===== src/rtl/mult_cdb_writer.sv =====
// Multiplier functional unit: takes one op from a reservation station,
// multiplies over a fixed latency and broadcasts {tag, result} on the CDB.
module mult_cdb_writer #(
    parameter int DATA_W = 16,
    parameter int TAG_W  = 3,
    parameter int LAT    = 3
) (
    input  logic              Clock,
    input  logic              Resetn,
    input  logic              Flush,
    input  logic              iss_valid,
    output logic              iss_ready,
    input  logic [TAG_W-1:0]  iss_tag,
    input  logic [DATA_W-1:0] iss_vj,
    input  logic [DATA_W-1:0] iss_vk,
    input  logic              iss_op,
    output logic              busy,
    output logic              cdb_req,
    input  logic              cdb_grant,
    output logic              cdb_valid,
    output logic [TAG_W-1:0]  cdb_tag,
    output logic [DATA_W-1:0] cdb_data
);

    typedef enum logic [1:0] {
        IDLE,
        EXEC,
        WAIT,
        BCAST
    } state_t;

    localparam logic [3:0] CNT_INIT = 4'(LAT - 1);

    state_t              state_q, state_d;
    logic [3:0]          cnt_q, cnt_d;
    logic [TAG_W-1:0]    tag_q;
    logic [DATA_W-1:0]   vj_q;
    logic [DATA_W-1:0]   vk_q;
    logic                op_q;
    logic [DATA_W-1:0]   res_q;
    logic [TAG_W-1:0]    cdb_tag_q;
    logic [DATA_W-1:0]   cdb_data_q;

    logic                accept;
    logic                exec_done;
    logic                grant_ok;
    logic [2*DATA_W-1:0] prod;

    // Flush vetoes any accept, including the back-to-back one from BCAST.
    assign iss_ready = (state_q == IDLE) || (state_q == BCAST);
    assign accept    = iss_valid & iss_ready & ~Flush;
    assign exec_done = (state_q == EXEC) && (cnt_q == 4'd0) && !Flush;
    assign grant_ok  = (state_q == WAIT) && cdb_grant && !Flush;

    assign prod = (2*DATA_W)'(vj_q) * (2*DATA_W)'(vk_q);

    assign busy      = (state_q != IDLE);
    assign cdb_req   = (state_q == WAIT);
    assign cdb_valid = (state_q == BCAST);
    assign cdb_tag   = cdb_tag_q;
    assign cdb_data  = cdb_data_q;

    always_comb begin
        state_d = state_q;
        cnt_d   = cnt_q;
        unique case (state_q)
            IDLE: begin
                if (accept) begin
                    state_d = EXEC;
                    cnt_d   = CNT_INIT;
                end
            end
            EXEC: begin
                if (Flush) begin
                    state_d = IDLE;
                end else if (cnt_q == 4'd0) begin
                    state_d = WAIT;
                end else begin
                    cnt_d = cnt_q - 4'd1;
                end
            end
            WAIT: begin
                if (Flush) begin
                    state_d = IDLE;
                end else if (cdb_grant) begin
                    state_d = BCAST;
                end
            end
            BCAST: begin
                if (accept) begin
                    state_d = EXEC;
                    cnt_d   = CNT_INIT;
                end else begin
                    state_d = IDLE;
                end
            end
            default: begin
                state_d = IDLE;
            end
        endcase
    end

    always_ff @(posedge Clock or negedge Resetn) begin
        if (!Resetn) begin
            state_q <= IDLE;
            cnt_q   <= 4'd0;
        end else begin
            state_q <= state_d;
            cnt_q   <= cnt_d;
        end
    end

    // Output tag/data only move on the grant edge so they hold between broadcasts.
    always_ff @(posedge Clock or negedge Resetn) begin
        if (!Resetn) begin
            tag_q      <= '0;
            vj_q       <= '0;
            vk_q       <= '0;
            op_q       <= 1'b0;
            res_q      <= '0;
            cdb_tag_q  <= '0;
            cdb_data_q <= '0;
        end else begin
            if (accept) begin
                tag_q <= iss_tag;
                vj_q  <= iss_vj;
                vk_q  <= iss_vk;
                op_q  <= iss_op;
            end
            if (exec_done) begin
                res_q <= op_q ? prod[2*DATA_W-1:DATA_W] : prod[DATA_W-1:0];
            end
            if (grant_ok) begin
                cdb_tag_q  <= tag_q;
                cdb_data_q <= res_q;
            end
        end
    end

endmodule


===== config.mk =====
export PLATFORM = ihp-sg13g2
export DESIGN_NAME = mult_cdb_writer
export DESIGN_NICKNAME = d
export VERILOG_FILES = /design/src/rtl/mult_cdb_writer.sv
export SDC_FILE = /design/constraint.sdc
export NUM_CORES = 1
export LEC_CHECK = 0
export BUFFER_PORTS_ARGS = -buffer_cell sg13g2_buf_2
export CAP_MARGIN = 5
export CORE_AREA = 24 24 261 264
export CTS_BUF_LIST = sg13g2_buf_8
export CTS_CLUSTER_SIZE = 8
export DETAILED_ROUTE_END_ITERATION = 10
export DIE_AREA = 0 0 285 288
export HOLD_SLACK_MARGIN = 0.1
export PLACE_DENSITY = 0.65
export RECOVER_POWER = 100
export SKIP_CTS_REPAIR_TIMING = 1
export SLEW_MARGIN = 5
export SYNTH_ARGS = -nofsm -noshare
export SYNTH_HDL_FRONTEND = slang
export SYNTH_SLANG_ARGS = --single-unit

===== constraint.sdc =====
create_clock -name Clock -period 4.86 [get_ports Clock]
set_clock_uncertainty 0.15 [all_clocks]
set_input_delay 0.729 -clock Clock [delete_from_list [all_inputs] [get_ports Clock]]
set_output_delay 0.729 -clock Clock [all_outputs]
set_load 0.02 [all_outputs]

==> results_dict.tcl <==
set metrics [dict create \
    vias 15321 \
    route.detailed.drc 0 \
    row_count 62 \
    hold_violations 0 \
    hold_path_class "reg2reg" \
    synth_area_leaders "xnor2_1 (17%), dfrbpq_1 (14%), nand2_1 (10%)" \
    drt-initial-drc-count 957 \
    ys_types 40 \
    nWellTaps 0 \
    antenna_found_initial 0 \
    gp_congestion 0.522 \
    synth_nets 2402 \
    drive_gt1_frac 0.0456 \
    place_hpwl_mm 47.1 \
    grt_pass1_vias 14357 \
    drv_slew 0 \
    nNetsFinal 2494 \
    period_share 0.940 \
    syn-cell-area_um2 27700 \
    root_buffer "buf_8" \
    cts_buffers 17 \
    dr_wl_metal4_mm 2.05 \
    clock_latency_ps 230 \
    initial_core_util 0.500 \
    syn_avg_cell_area_um2 11.7 \
    crit_arrival_ps 4520 \
    boundaryPins 64 \
    yosys.area.top_type "xnor2_1" \
    relSlewSlack 0.832 \
    cts_buffer_depth 2 \
    grt_overflow 0 \
    htreeDepth 4 \
    drtAntennaViolNets 0 \
    ys.flop_type "dfrbpq_1" \
    syn_inst 2361 \
    numClockSinks 77 \
    grt_pass1_wl_mm 88.2 \
    firstDrtPassIters 6 \
    synth.top_cell.area_share 0.167 \
    die_y_um 288 \
    place.port_buffers 63 \
    failed_checks "max-fanout violations" \
    clk_pin_slew_worst_paths_ps 30 \
    yosysSeqAreaShare 0.136 \
    path_class "reg2reg" \
    cpMaxStageDelayCell "dfrbpq_1" \
    cp-start-kind "flop" \
    track_usage 0.0874 \
    fin_crit_ps 4570 \
    n_fill_cell 3468 \
    wl_per_cell_um 23.3 \
    yosysWarnings 1 \
    setup_viol 0 \
    die_x_um 285 \
    die_area_um2 82100 \
    cts_tree "built" \
    ys_ff_latch 77 \
    drv_fanout 1 \
    worst-path-max-fanout 8 \
    fin_util 0.500 \
    cp_common_cell "o21ai_1" \
    cap_violations 0 \
    grt_start_max_net_pins 17 \
    status "finished, violations left" \
    end_kind "flop" \
    critPathMaxStageDelay_ps 290 \
    tightest_slew_ps 421 \
    core_area_um2 55500 \
    area_delta_synth_final_pct -0.111 \
    routed_wl_mm 57.2 \
    wl_metal3_mm 26.5 \
    wl_metal2_mm 28.5 \
    viasPerCell 6.24 \
    antennaDiodeCount 0 \
    crit_required_ps 4810 \
    clock.fmax_mhz 219 \
]
==> Yosys cell counts, types with 2 or more instances <==
library cell  instances
nand2_1             397
xnor2_1             319
o21ai_1             238
nor2_1              148
a21oi_1             136
buf_1               114
xor2_1              109
and2_1               77
dfrbpq_1             77
inv_1                70
or2_1                69
mux2_1               68
nand3_1              57
nand2b_1             54
a21o_1               53
a22oi_1              53
nor3_1               40
nand4_1              38
buf_2                37
nor2b_1              34
a221oi_1             27
buf_8                27
buf_4                26
and3_1               20
nor4_1               14
buf_16               11
nand2_2               9
nand3b_1              8
a21oi_2               7
or3_1                 7
and4_1                3
a21o_2                2
and3_2                2
mux2_2                2
nor4_2                2
or4_1                 2
==> worst max-delay path, delay by kind of cell (launching register included) <==
family | cells | cell delay [ps]
AO/OA/AOI/OAI | 14 | 1650
XOR/XNOR | 5 | 840
multiplexers | 1 | 220
AND/OR/NAND/NOR | 6 | 840
flip-flops | 1 | 290
buffers and inverters | 3 | 440
==> layout make-up <==
class,instances,area [µm²],area share
clock buffer,17,401,0.0145
inverter,71,388,0.0140
sequential,77,3780,0.136
multi-input combinational,1998,20900,0.755
clock inverter,3,16.3,0.000589
timing repair buffer,288,2220,0.0801
==> cells by family after synthesis <==
family | Yosys count | share of synthesized area
AO/OA/AOI/OAI | 516 | 0.186
XOR/XNOR | 428 | 0.224
buffers and inverters | 286 | 0.110
flip-flops | 77 | 0.136
multiplexers | 70 | 0.0459
AND/OR/NAND/NOR | 984 | 0.297
==> cells in the final DEF, fill, tap and decap left out, types with 40 or more instances in the layout <==
master / instances
inv_1: 73
and2_1: 77
a21oi_1: 137
mux2_1: 68
xor2_1: 109
nand2_1: 394
nand2b_1: 54
buf_1: 225
dfrbpq_1: 75
o21ai_1: 238
nor3_1: 40
or2_1: 69
buf_2: 62
a22oi_1: 53
nor2_1: 148
nand3_1: 57
a21o_1: 53
xnor2_1: 319
==> per-layer routing <==
metal / up-vias / part of all wire / global-route usage
Metal1: 8046 / - / -
Metal2: 6920 / 0.50 / 0.203
Metal3: 353 / 0.46 / 0.150
Metal4: 2 / 0.036 / 0.00103
Metal5: - / 0.00017 / 0
==> metrics by stage <==
stage	TNS (ps)	setup WS (ps)	cell area [µm²]	hold slack, ps	std cells
finish	0	291	27700	134	2454
global route	-54.2	-27.6	27700	154	2454
CTS	0	242	27300	137	2395
detailed placement	0	270	26800	128	2375
global placement	0	351	26800	125	2375
floorplan	0	801	27700	112	2361
==> registers in the layout, summed over array words and instances (netlist names) <==
name / flops
cdb_data: 16
cnt_q: 4
cdb_tag: 3
op_q: 1
vk_q: 16
tag_q: 3
vj_q: 16
res_q: 16
state_q: 2
==> path summary, 6_finish.rpt <==
check	slack (ps)	cells after the start	to	from
min	130	2	res_q[5]	res_q[5]
max in group asynchronous	2990	4	vj_q[8]	Resetn
max reg2reg	290	29	res_q[14]	vk_q[6]
min reg2reg	130	2	res_q[5]	res_q[5]
min in group asynchronous	790	1	state_q[0]	Resetn
max	290	29	res_q[14]	vk_q[6]
Power is left out: the tool's default activity adds up to more than one toggle a clock period on the data nets, which glitch-free logic cannot reach.
